<file path="config.mk">
export PLATFORM = asap7
export DESIGN_NAME = store_queue_flat
export DESIGN_NICKNAME = d
export VERILOG_FILES = /design/src/rtl/store_queue_pkg.sv /design/src/rtl/store_queue_if.sv /design/src/rtl/sq_drain_fsm.sv /design/src/rtl/store_queue.sv /design/src/flat_wrapper.sv
export SDC_FILE = /design/constraint.sdc
export NUM_CORES = 1
export LEC_CHECK = 0
export BUFFER_PORTS_ARGS = -buffer_cell BUFx2_ASAP7_75t_R
export CAP_MARGIN = 20
export CORE_MARGIN = 3
export CORE_UTILIZATION = 40
export CORNER = BC
export CTS_BUF_LIST = BUFx4_ASAP7_75t_R
export DETAILED_ROUTE_END_ITERATION = 10
export PLACE_DENSITY_LB_ADDON = 0.12
export SYNTH_ARGS = -nofsm -noshare
export SYNTH_HDL_FRONTEND = slang
export SYNTH_HIERARCHICAL = 1
export SYNTH_MINIMUM_KEEP_SIZE = 0
export SYNTH_SLANG_ARGS = --single-unit
</file>
<file path="constraint.sdc">
# times in ps, capacitances in fF
create_clock -name clk -period 405 [get_ports clk]
set_clock_uncertainty 10 [all_clocks]
set_input_delay 40.5 -clock clk [delete_from_list [all_inputs] [get_ports clk]]
set_output_delay 40.5 -clock clk [all_outputs]
set_load 3 [all_outputs]
</file>
<file path="src/rtl/store_queue_pkg.sv">
// Shared types and constants for the store queue: entry layout, drain states,
// and the word-granularity alias check used by the load hazard path.
package store_queue_pkg;

  localparam int PAGE_OFFSET_W   = 12;
  localparam int WORD_OFFSET_LSB = 3;
  localparam int SQ_ADDR_W       = 64;
  localparam int SQ_DATA_W       = 64;
  localparam int SQ_BE_W         = SQ_DATA_W / 8;

  typedef struct packed {
    logic [SQ_ADDR_W-1:0] paddr;
    logic [SQ_DATA_W-1:0] data;
    logic [SQ_BE_W-1:0]   be;
  } sq_entry_t;

  typedef enum logic [1:0] {
    IDLE     = 2'd0,
    REQ      = 2'd1,
    WAIT_ACK = 2'd2
  } sq_state_t;

  // Two offsets alias when they fall in the same 8-byte word of the page.
  function automatic logic word_alias(input logic [PAGE_OFFSET_W-1:0] a,
                                      input logic [PAGE_OFFSET_W-1:0] b);
    return a[PAGE_OFFSET_W-1:WORD_OFFSET_LSB] == b[PAGE_OFFSET_W-1:WORD_OFFSET_LSB];
  endfunction

endpackage

</file>
<file path="src/rtl/store_queue_if.sv">
// Store queue bundle: LSU push/commit/flush side, load hazard query and the
// data memory write port. The queue itself is the slave end.
interface store_queue_if
  import store_queue_pkg::*;
#(
  parameter int ADDRESS_SIZE = 64,
  parameter int DATA_WIDTH   = 64
);
  logic                     flush;
  logic                     store_valid;
  logic [ADDRESS_SIZE-1:0]  store_paddr;
  logic [DATA_WIDTH-1:0]    store_data;
  logic [DATA_WIDTH/8-1:0]  store_be;
  logic                     ready;
  logic                     commit;
  logic                     commit_ready;
  logic [PAGE_OFFSET_W-1:0] page_offset;
  logic                     page_offset_matches;
  logic                     no_st_pending;
  logic                     mem_req;
  logic [ADDRESS_SIZE-1:0]  mem_addr;
  logic [DATA_WIDTH-1:0]    mem_wdata;
  logic [DATA_WIDTH/8-1:0]  mem_be;
  logic                     mem_gnt;
  logic                     mem_ack;

  modport slave (
    input  flush, store_valid, store_paddr, store_data, store_be, commit,
           page_offset, mem_gnt, mem_ack,
    output ready, commit_ready, page_offset_matches, no_st_pending,
           mem_req, mem_addr, mem_wdata, mem_be
  );

  modport master (
    output flush, store_valid, store_paddr, store_data, store_be, commit,
           page_offset, mem_gnt, mem_ack,
    input  ready, commit_ready, page_offset_matches, no_st_pending,
           mem_req, mem_addr, mem_wdata, mem_be
  );
endinterface

</file>
<file path="src/rtl/sq_drain_fsm.sv">
// Memory write handshake: one outstanding write, pop strobe on ack.
module sq_drain_fsm
  import store_queue_pkg::*;
(
  input  logic clk,
  input  logic rst,
  input  logic pending_i,
  input  logic mem_gnt_i,
  input  logic mem_ack_i,
  output logic mem_req_o,
  output logic pop_o,
  output logic idle_o
);

  localparam logic [1:0] ST_IDLE     = 2'(IDLE);
  localparam logic [1:0] ST_REQ      = 2'(REQ);
  localparam logic [1:0] ST_WAIT_ACK = 2'(WAIT_ACK);

  logic [1:0] state_q;
  logic [1:0] state_d;

  // Next-state: ack arriving alongside gnt is ignored in REQ.
  always_comb begin
    state_d = state_q;
    case (state_q)
      ST_IDLE:     if (pending_i) state_d = ST_REQ;     else state_d = ST_IDLE;
      ST_REQ:      if (mem_gnt_i) state_d = ST_WAIT_ACK; else state_d = ST_REQ;
      ST_WAIT_ACK: if (mem_ack_i) state_d = ST_IDLE;    else state_d = ST_WAIT_ACK;
      default:     state_d = ST_IDLE;
    endcase
  end

  // State register.
  always_ff @(posedge clk or posedge rst) begin
    if (rst) state_q <= ST_IDLE;
    else     state_q <= state_d;
  end

  assign mem_req_o = (state_q == ST_REQ);
  assign pop_o     = (state_q == ST_WAIT_ACK) & mem_ack_i;
  assign idle_o    = (state_q == ST_IDLE);

endmodule

</file>
<file path="src/rtl/store_queue.sv">
// Store queue: circular buffer of speculative and committed stores, drained
// in order to data memory, with a page-offset alias check for loads.
module store_queue
  import store_queue_pkg::*;
#(
  parameter int ADDRESS_SIZE = 64,
  parameter int DATA_WIDTH   = 64,
  parameter int DEPTH        = 4
) (
  input logic          clk,
  input logic          rst,
  store_queue_if.slave sq
);

  localparam int PTR_W = $clog2(DEPTH);
  localparam int CNT_W = PTR_W + 1;

  logic [PTR_W-1:0] rd_ptr_q, rd_ptr_d;
  logic [PTR_W-1:0] cm_ptr_q, cm_ptr_d;
  logic [PTR_W-1:0] wr_ptr_q, wr_ptr_d;
  logic [CNT_W-1:0] cm_cnt_q, cm_cnt_d;
  logic [CNT_W-1:0] sp_cnt_q, sp_cnt_d;
  sq_entry_t        entries_q [DEPTH];

  logic [CNT_W-1:0] total_s;
  logic             ready_s;
  logic             commit_ready_s;
  logic             push_s;
  logic             commit_s;
  logic             pop_s;
  logic             idle_s;
  logic             match_s;
  logic [PTR_W-1:0] off_s;
  sq_entry_t        new_entry_s;

  assign total_s        = cm_cnt_q + sp_cnt_q;
  assign ready_s        = total_s < CNT_W'(DEPTH);
  assign commit_ready_s = sp_cnt_q != '0;
  assign push_s         = sq.store_valid & ready_s & ~sq.flush;
  assign commit_s       = sq.commit & commit_ready_s;

  assign new_entry_s.paddr = SQ_ADDR_W'(sq.store_paddr);
  assign new_entry_s.data  = SQ_DATA_W'(sq.store_data);
  assign new_entry_s.be    = SQ_BE_W'(sq.store_be);

  // Counters move by the net effect of push, commit, flush and pop together.
  always_comb begin
    cm_ptr_d = cm_ptr_q + PTR_W'(commit_s);
    rd_ptr_d = rd_ptr_q + PTR_W'(pop_s);
    cm_cnt_d = cm_cnt_q + CNT_W'(commit_s) - CNT_W'(pop_s);
    if (sq.flush) begin
      wr_ptr_d = cm_ptr_d;
      sp_cnt_d = '0;
    end else begin
      wr_ptr_d = wr_ptr_q + PTR_W'(push_s);
      sp_cnt_d = sp_cnt_q + CNT_W'(push_s) - CNT_W'(commit_s);
    end
  end

  // Pointer and counter registers.
  always_ff @(posedge clk or posedge rst) begin
    if (rst) begin
      rd_ptr_q <= '0;
      cm_ptr_q <= '0;
      wr_ptr_q <= '0;
      cm_cnt_q <= '0;
      sp_cnt_q <= '0;
    end else begin
      rd_ptr_q <= rd_ptr_d;
      cm_ptr_q <= cm_ptr_d;
      wr_ptr_q <= wr_ptr_d;
      cm_cnt_q <= cm_cnt_d;
      sp_cnt_q <= sp_cnt_d;
    end
  end

  // Entry storage; contents are only meaningful inside the valid window.
  always_ff @(posedge clk) begin
    if (push_s) entries_q[wr_ptr_q] <= new_entry_s;
  end

  // Valid window is the total count starting at rd_ptr, in-flight entry included.
  always_comb begin
    match_s = 1'b0;
    off_s   = '0;
    for (int i = 0; i < DEPTH; i++) begin
      off_s   = PTR_W'(i) - rd_ptr_q;
      match_s = match_s | (({1'b0, off_s} < total_s) &
                word_alias(entries_q[i].paddr[PAGE_OFFSET_W-1:0], sq.page_offset));
    end
  end

  sq_drain_fsm u_drain (
    .clk       (clk),
    .rst       (rst),
    .pending_i (cm_cnt_q != '0),
    .mem_gnt_i (sq.mem_gnt),
    .mem_ack_i (sq.mem_ack),
    .mem_req_o (sq.mem_req),
    .pop_o     (pop_s),
    .idle_o    (idle_s)
  );

  assign sq.ready               = ready_s;
  assign sq.commit_ready        = commit_ready_s;
  assign sq.page_offset_matches = match_s;
  assign sq.no_st_pending       = (cm_cnt_q == '0) & (sp_cnt_q == '0) & idle_s;
  assign sq.mem_addr            = ADDRESS_SIZE'(entries_q[rd_ptr_q].paddr);
  assign sq.mem_wdata           = DATA_WIDTH'(entries_q[rd_ptr_q].data);
  assign sq.mem_be              = (DATA_WIDTH/8)'(entries_q[rd_ptr_q].be);

endmodule

</file>
<file path="src/flat_wrapper.sv">
// flat-port wrapper written by rule: the top's interface ports become plain ports
module store_queue_flat import store_queue_pkg::*;
#(
  parameter int ADDRESS_SIZE = 64,
  parameter int DATA_WIDTH   = 64,
  parameter int DEPTH        = 4
)
  (clk, rst, sq_flush, sq_store_valid, sq_store_paddr, sq_store_data, sq_store_be, sq_commit, sq_page_offset, sq_mem_gnt, sq_mem_ack, sq_ready, sq_commit_ready, sq_page_offset_matches, sq_no_st_pending, sq_mem_req, sq_mem_addr, sq_mem_wdata, sq_mem_be);
  store_queue_if #(.ADDRESS_SIZE(ADDRESS_SIZE), .DATA_WIDTH(DATA_WIDTH)) sq_i ();
  input logic clk;
  input logic rst;
  input wire logic [$bits(sq_i.flush)-1:0] sq_flush;
  input wire logic [$bits(sq_i.store_valid)-1:0] sq_store_valid;
  input wire logic [$bits(sq_i.store_paddr)-1:0] sq_store_paddr;
  input wire logic [$bits(sq_i.store_data)-1:0] sq_store_data;
  input wire logic [$bits(sq_i.store_be)-1:0] sq_store_be;
  input wire logic [$bits(sq_i.commit)-1:0] sq_commit;
  input wire logic [$bits(sq_i.page_offset)-1:0] sq_page_offset;
  input wire logic [$bits(sq_i.mem_gnt)-1:0] sq_mem_gnt;
  input wire logic [$bits(sq_i.mem_ack)-1:0] sq_mem_ack;
  output wire logic [$bits(sq_i.ready)-1:0] sq_ready;
  output wire logic [$bits(sq_i.commit_ready)-1:0] sq_commit_ready;
  output wire logic [$bits(sq_i.page_offset_matches)-1:0] sq_page_offset_matches;
  output wire logic [$bits(sq_i.no_st_pending)-1:0] sq_no_st_pending;
  output wire logic [$bits(sq_i.mem_req)-1:0] sq_mem_req;
  output wire logic [$bits(sq_i.mem_addr)-1:0] sq_mem_addr;
  output wire logic [$bits(sq_i.mem_wdata)-1:0] sq_mem_wdata;
  output wire logic [$bits(sq_i.mem_be)-1:0] sq_mem_be;
  assign sq_i.flush = sq_flush;
  assign sq_i.store_valid = sq_store_valid;
  assign sq_i.store_paddr = sq_store_paddr;
  assign sq_i.store_data = sq_store_data;
  assign sq_i.store_be = sq_store_be;
  assign sq_i.commit = sq_commit;
  assign sq_i.page_offset = sq_page_offset;
  assign sq_i.mem_gnt = sq_mem_gnt;
  assign sq_i.mem_ack = sq_mem_ack;
  assign sq_ready = sq_i.ready;
  assign sq_commit_ready = sq_i.commit_ready;
  assign sq_page_offset_matches = sq_i.page_offset_matches;
  assign sq_no_st_pending = sq_i.no_st_pending;
  assign sq_mem_req = sq_i.mem_req;
  assign sq_mem_addr = sq_i.mem_addr;
  assign sq_mem_wdata = sq_i.mem_wdata;
  assign sq_mem_be = sq_i.mem_be;
  store_queue #(.ADDRESS_SIZE(ADDRESS_SIZE), .DATA_WIDTH(DATA_WIDTH), .DEPTH(DEPTH)) u_core (.clk(clk), .rst(rst), .sq(sq_i));
endmodule
</file>
==> metrics.cfg, run 1 <==
[sta]
max_slew_margin_pct = 38.3
grt_setup_unrepaired = no
worst_pin_slew_ps = 197
timing.fmax_ghz = 2.60
setup_viol = 0
finalMaxSlewViolations = 0
finalCritPeriodShare_pct = 94.8
hold_viol = 0
tns_ps = 0
finalCriticalPeriod_ps = 384

[floorplan]
dieArea_um2 = 1330
ios = 296
num_rows = 112
die_y_um = 36.5
start_util_pct = 40.5
fp.dieW_um = 36.5
core_um2 = 921

[place]
placed_area_um2 = 387
place_hpwl_um = 5820
gp_congestion = 0.552
port_buffers = 292
placed_cells = 3240

[worst_setup_path]
worstSetupPathType = flop to flop
r2r_end = u_core/entries_q[3][25]
cp_slowest_cell = DFFASRHQNx1
path_common_cell = NOR2x1
worst-r2r-setup-slack_ps = 21
reg2regPathDepth = 9
crit_chain = NOR2x1 > FAx1 > XNOR2x1 > XNOR2x2 > AND5x2 > BUFx24 > NOR2x1 > AO21x1 > BUFx2
cp.required_ps = 470
arrival_ps = 449
reg2reg_from = u_core/sp_cnt_q[0]
cp_slowest_stage_delay_ps = 61
crit_fanout = 70
endpoint_kind = flop
worstSetupStartpointType = flop

[yosys]
netlist_area_um2 = 373
syn_area_per_cell_um2 = 0.133
ys_types = 36
synth-seq-cells = 558
seq_area_frac_synth_pct = 44.0
synth_warnings = 34
syn_inst = 2808

[final_layout]
syn_to_final_growth_pct = 21.8
post_layout_nonfiller_instances = 4105
layout_common_cells = 992 x BUFx2, 638 x AO21x1, 550 x NOR2x1, 544 x DFFHQNx1, 154 x BUFx4
final_common_cell = BUFx2
n_antenna_cell = 0
drive_gt1_share_pct = 41.9
final_cell_area_um2 = 454
fin_nets = 3920
final_core_util_pct = 49.3

[power]
power_mw = 13.7
p_per_area_nw_per_um2 = 30100
peakVddDrop_mv = 8.01
leakage_nw = 267

[global_routing]
grt-ovfl-total = 0
grt_pass1_vias = 26600
m3_usage_pct = 16.0
grt_max_degree = 89
grt_use_m2_pct = 18.0
busiest_layer = M2
grt_pass1_wl_um = 14200
grtUsageTotal_pct = 8.10
grt_use_m4_pct = 3.21

[min_path]
hold_class = input port to flop
holdPathStages = 5
min_from = sq_mem_ack
hold_end = u_core/rd_ptr_q[0]

[run]
max-cap-violations = 0

[cts]
insertion_delay_ps = 81
clkTransAtPathRegs_ps = 14
clockBufferDepth = 3
cts-buffers-inserted = 100
clock_sinks = 558
ctsRootBufferMaster = BUFx4
h-tree-depth = 3
cts_tree = done

[route]
routedWlPerCell_um = 2.25
drtAntennaViolNets = 0
viasPerCell = 6.71
wl_um = 9220
drc_errors = 0
vias = 27500
drt-initial-drc-count = 552
drt_pass1_iterations = 4

[status]
status = complete, no violations

-- state kept, by name, indices dropped and copies added (netlist names) --
| name | count |
|---|---|
| u_core/cm_cnt_q | 3 |
| u_core/cm_ptr_q | 2 |
| u_core/entries_q | 544 |
| u_core/rd_ptr_q | 2 |
| u_core/sp_cnt_q | 3 |
| u_core/u_drain/state_q | 2 |
| u_core/wr_ptr_q | 2 |
-- stage by stage --
step	setup slack [ps]	hold WS, ps
floorplan	65.6	17.4
global placement	53.0	32.2
detailed placement	55.1	33.1
CTS	0.268	-40.4
global route	5.63	2.21
finish	21.0	12.3
-- layer usage --
metal | vias up | routed length, um
M1 | 11200 | -
M2 | 14900 | 3770
M3 | 1202 | 4290
M4 | 289 | 822
M5 | 2 | 332
M6 | 0 | 2
M7 | - | 0
-- what timing repair did --
action | in CTS | in global routing
setup endpoints to repair | 0 | 6
endpoints found under the hold margin | 571 | 22
resized for setup | 0 | 1
setup buffers | 0 | 1
hold buffers | 683 | 17
-- power by group --
group / switching (mW) / total, mW / internal, mW
combinational: 3.20 / 6.94 / 3.74
clock: 0.767 / 1.67 / 0.900
sequential: 0.915 / 5.07 / 4.16
-- final cells by class --
type | count | area [um2]
Timing Repair Buffer | 1054 | 79.6
Clock inverter | 10 | 0.583
Multi-Input combinational cell | 1879 | 179
Sequential cell | 558 | 164
Tap cell | 281 | 8.19
Clock buffer | 154 | 15.7
Tie cell | 14 | 0.612
Inverter | 155 | 6.88
Fill cell | 4783 | 467
-- critical path: cells and delay by family (launching register included) --
kind,cells,cell delay [ps]
simple gates,3,97
flops,1,61
compound gates,1,19
buf+inv,2,49
fa+ha+maj,1,24
xor+xnor,2,57
-- cells in the mapped netlist (all sizes together) --
| cell type | instances | area (um2) |
|---|---|---|
| AO21 | 684 | 60.5 |
| DFFASRHQN | 14 | 5.31 |
| AND5 | 5 | 1.28 |
| XNOR2 | 38 | 6.11 |
| TIEHI | 2 | 0.0875 |
| NAND2 | 139 | 12.2 |
| XOR2 | 6 | 0.962 |
| OR3 | 3 | 0.262 |
| AO221 | 4 | 0.583 |
| AO22 | 3 | 0.394 |
| DFFHQN | 544 | 159 |
| NOR2 | 550 | 48.1 |
| OR4 | 4 | 0.408 |
| MAJ | 2 | 0.262 |
| AOI21 | 4 | 0.467 |
| OAI21 | 135 | 15.7 |
| BUF | 214 | 23.3 |
| FA | 3 | 0.612 |
| AND2 | 12 | 1.05 |
| OR5 | 4 | 0.467 |
| OAI22 | 2 | 0.292 |
| OR2 | 137 | 12.0 |
| INV | 155 | 6.82 |
| AOI211 | 3 | 0.525 |
| AND3 | 3 | 0.262 |
| OA211 | 137 | 16.0 |
| NAND3 | 1 | 0.160 |
-- worst max-delay path by stage --
| stage | from | end | slack (ps) | cells past startpoint |
|---|---|---|---|---|
| final | u_core/sp_cnt_q[0] | u_core/entries_q[3][25] | 21 | 9 |
| after global routing | u_core/rd_ptr_q[1] | sq_mem_be[0] | 6 | 5 |
| after CTS | u_core/sp_cnt_q[1] | sq_page_offset_matches | 0.3 | 7 |
| after detailed placement | u_core/sp_cnt_q[0] | u_core/sp_cnt_q[2] | 55 | 11 |
| after global placement | u_core/sp_cnt_q[1] | u_core/sp_cnt_q[2] | 53 | 11 |
| after floorplan | u_core/sp_cnt_q[1] | u_core/sp_cnt_q[2] | 66 | 11 |
-- logic make-up (layout without fill, tap and decap cells) --
| family | Yosys count | count (layout) | synth area share, % |
|---|---|---|---|
| fa+ha+maj | 5 | 5 | 0.235 |
| other cells | 2 | 14 | 0.0235 |
| compound gates | 972 | 972 | 25.3 |
| xor+xnor | 44 | 44 | 1.90 |
| buf+inv | 369 | 1373 | 8.09 |
| flops | 558 | 558 | 44.0 |
| simple gates | 858 | 858 | 20.4 |
Power figures use the tool's default switching activity.
==> inputs of run 2 (changes only) <==
--- a/config.mk
+++ b/config.mk
@@ -13,6 +13,7 @@
 export CTS_BUF_LIST = BUFx4_ASAP7_75t_R
 export DETAILED_ROUTE_END_ITERATION = 10
 export PLACE_DENSITY_LB_ADDON = 0.12
+export REMOVE_ABC_BUFFERS = 1
 export SYNTH_ARGS = -nofsm -noshare
 export SYNTH_HDL_FRONTEND = slang
 export SYNTH_HIERARCHICAL = 1
==> run 2 against run 1 <==
- hold slack got worse by 0.28 ps
- die area unchanged
- design area rose by 0.66%
- power is 0.71% higher
- sequential share of layout area fell by 0.24 points
- global-route usage is 0.092 points lower
- core utilization grew 0.33 points
- maximum frequency is 2.5% lower
- flip-flop and latch count unchanged
- critical path type is now flop to output port
- critical endpoint is now sq_mem_addr[36]
- largest cell class unchanged
==> metrics.cfg, run 2 (synthesis gave the netlist of run 1 again) <==
[worst_setup_path]
arrival_ps = 343
reg2reg_from = u_core/sp_cnt_q[0]
worst-r2r-setup-slack_ps = 42
worstSetupStartpointType = flop
crit_fanout = 117
reg2regPathDepth = 9
r2r_end = u_core/entries_q[2][85]
cp.required_ps = 355
endpoint_kind = output port
worstSetupPathType = flop to output port

[cts]
clockBufferDepth = 3
cts_tree = done
h-tree-depth = 3
clock_sinks = 558
insertion_delay_ps = 83
clkTransAtPathRegs_ps = 13
cts-buffers-inserted = 100
ctsRootBufferMaster = BUFx4

[final_layout]
final_core_util_pct = 49.6
drive_gt1_share_pct = 42.4
top_regs = u_core/entries_q (544), u_core/cm_cnt_q (3), u_core/sp_cnt_q (3)
largest_register = u_core/entries_q
final_common_cell = BUFx2
multi_input_area_um2 = 179
final_cell_area_um2 = 457
num-fill-cells = 4809
syn_to_final_growth_pct = 22.6
area.sequential_um2 = 164
layout_common_cells = 991 x BUFx2, 638 x AO21x1, 550 x NOR2x1, 544 x DFFHQNx1, 156 x BUFx4
fin_nets = 3939
n_antenna_cell = 0
largest_reg_flops = 544

[status]
status = complete, no violations

[floorplan]
dieArea_um2 = 1330
ios = 296
fp.dieW_um = 36.5
num_rows = 112
start_util_pct = 40.5
core_um2 = 921
die_y_um = 36.5

[global_routing]
grtUsageTotal_pct = 8.01
grt_pass1_vias = 26800
grt_use_m2_pct = 17.6
m3_usage_pct = 15.7
grt_use_m4_pct = 3.23
busiest_layer = M2
grt_max_degree = 127
grt_pass1_wl_um = 14000
grt-ovfl-total = 0

[min_path]
hold_class = input port to flop
holdPathStages = 7
hold_end = u_core/u_drain/state_q[1]
min_from = sq_mem_gnt

[sta]
hold_viol = 0
fin_hold_ws_ps = 12.0
finalMaxSlewViolations = 0
grt_setup_unrepaired = yes
timing.fmax_ghz = 2.54
worst_pin_slew_ps = 266
setup_viol = 0
finalCritPeriodShare_pct = 97.3
max_slew_margin_pct = 16.8
finalCriticalPeriod_ps = 394

[power]
leakage_nw = 270
peakVddDrop_mv = 11.5
p_per_area_nw_per_um2 = 30100

[route]
wl_m3_um = 4230
wl_m2_um = 3700
routedWlPerCell_um = 2.22
m4WireLength_um = 821
drc_errors = 0
drtAntennaViolNets = 0
vias = 27400
wl_um = 9170
drt-initial-drc-count = 486
viasPerCell = 6.62
drt_pass1_iterations = 5

[place]
gp_congestion = 0.557
placed_area_um2 = 388
place_hpwl_um = 5840
port_buffers = 292

[run]
max-cap-violations = 0

## run 2: how the worst max path moves through the flow
stage / start / end / slack [ps] / cells after the start
finish: u_core/rd_ptr_q[0] / sq_mem_addr[36] / 11 / 6
global route: u_core/rd_ptr_q[0] / sq_mem_addr[48] / -1 / 6
CTS: u_core/sp_cnt_q[1] / sq_page_offset_matches / 1 / 7
detailed placement: u_core/sp_cnt_q[1] / u_core/sp_cnt_q[2] / 55 / 11
global placement: u_core/sp_cnt_q[1] / u_core/sp_cnt_q[2] / 54 / 11
floorplan: u_core/rd_ptr_q[0] / sq_page_offset_matches / -2297 / 5
## run 2: per-layer routing
metal	vias up	part of all wire, %
M4	327	9.0
M7	-	0
M1	11200	-
M2	14600	40
M5	0	4.6
M3	1240	46
M6	0	0
## run 2: stage by stage
stage / setup slack, ps / setup TNS, ps / power (mW) / cells
after floorplan: -2297 / -407926 / 10.2 / 2606
after global placement: 54.2 / 0 / 11.6 / 3255
after detailed placement: 54.5 / 0 / 11.7 / 3255
after CTS: 1.09 / 0 / 13.8 / 4115
after global routing: -1.37 / -5.22 / 14.3 / 4133
final: 11.1 / 0 / 13.8 / 4133
## run 2: power by group
part	switching [mW]	internal [mW]
Combinational	3.20	3.80
Clock	0.774	0.917
Sequential	0.919	4.16
Total	4.89	8.88
## run 2: worst max-delay path, stage by stage, from the launching register on
cell and delay [ps]:
DFFASRHQNx1 42, BUFx6f 19, BUFx24 21, NAND2x1 40
OA211x2 25, AO21x1 13, BUFx2 18
## run 2: final cells by class
class                           instances  share of cell area, %
Multi-Input combinational cell       1879                   39.1
Sequential cell                       558                   35.9
Timing Repair Buffer                 1073                   17.9
Clock buffer                          156                   3.48
Tap cell                              281                   1.79
Inverter                              155                   1.51
Clock inverter                         17                  0.223
Tie cell                               14                  0.134
## run 2: timing repair
item                                   CTS  global route
setup endpoints to repair                0            81
hold buffers                           687            13
endpoints found under the hold margin  571            17
setup buffers                            0             4
resized for setup                        0             4
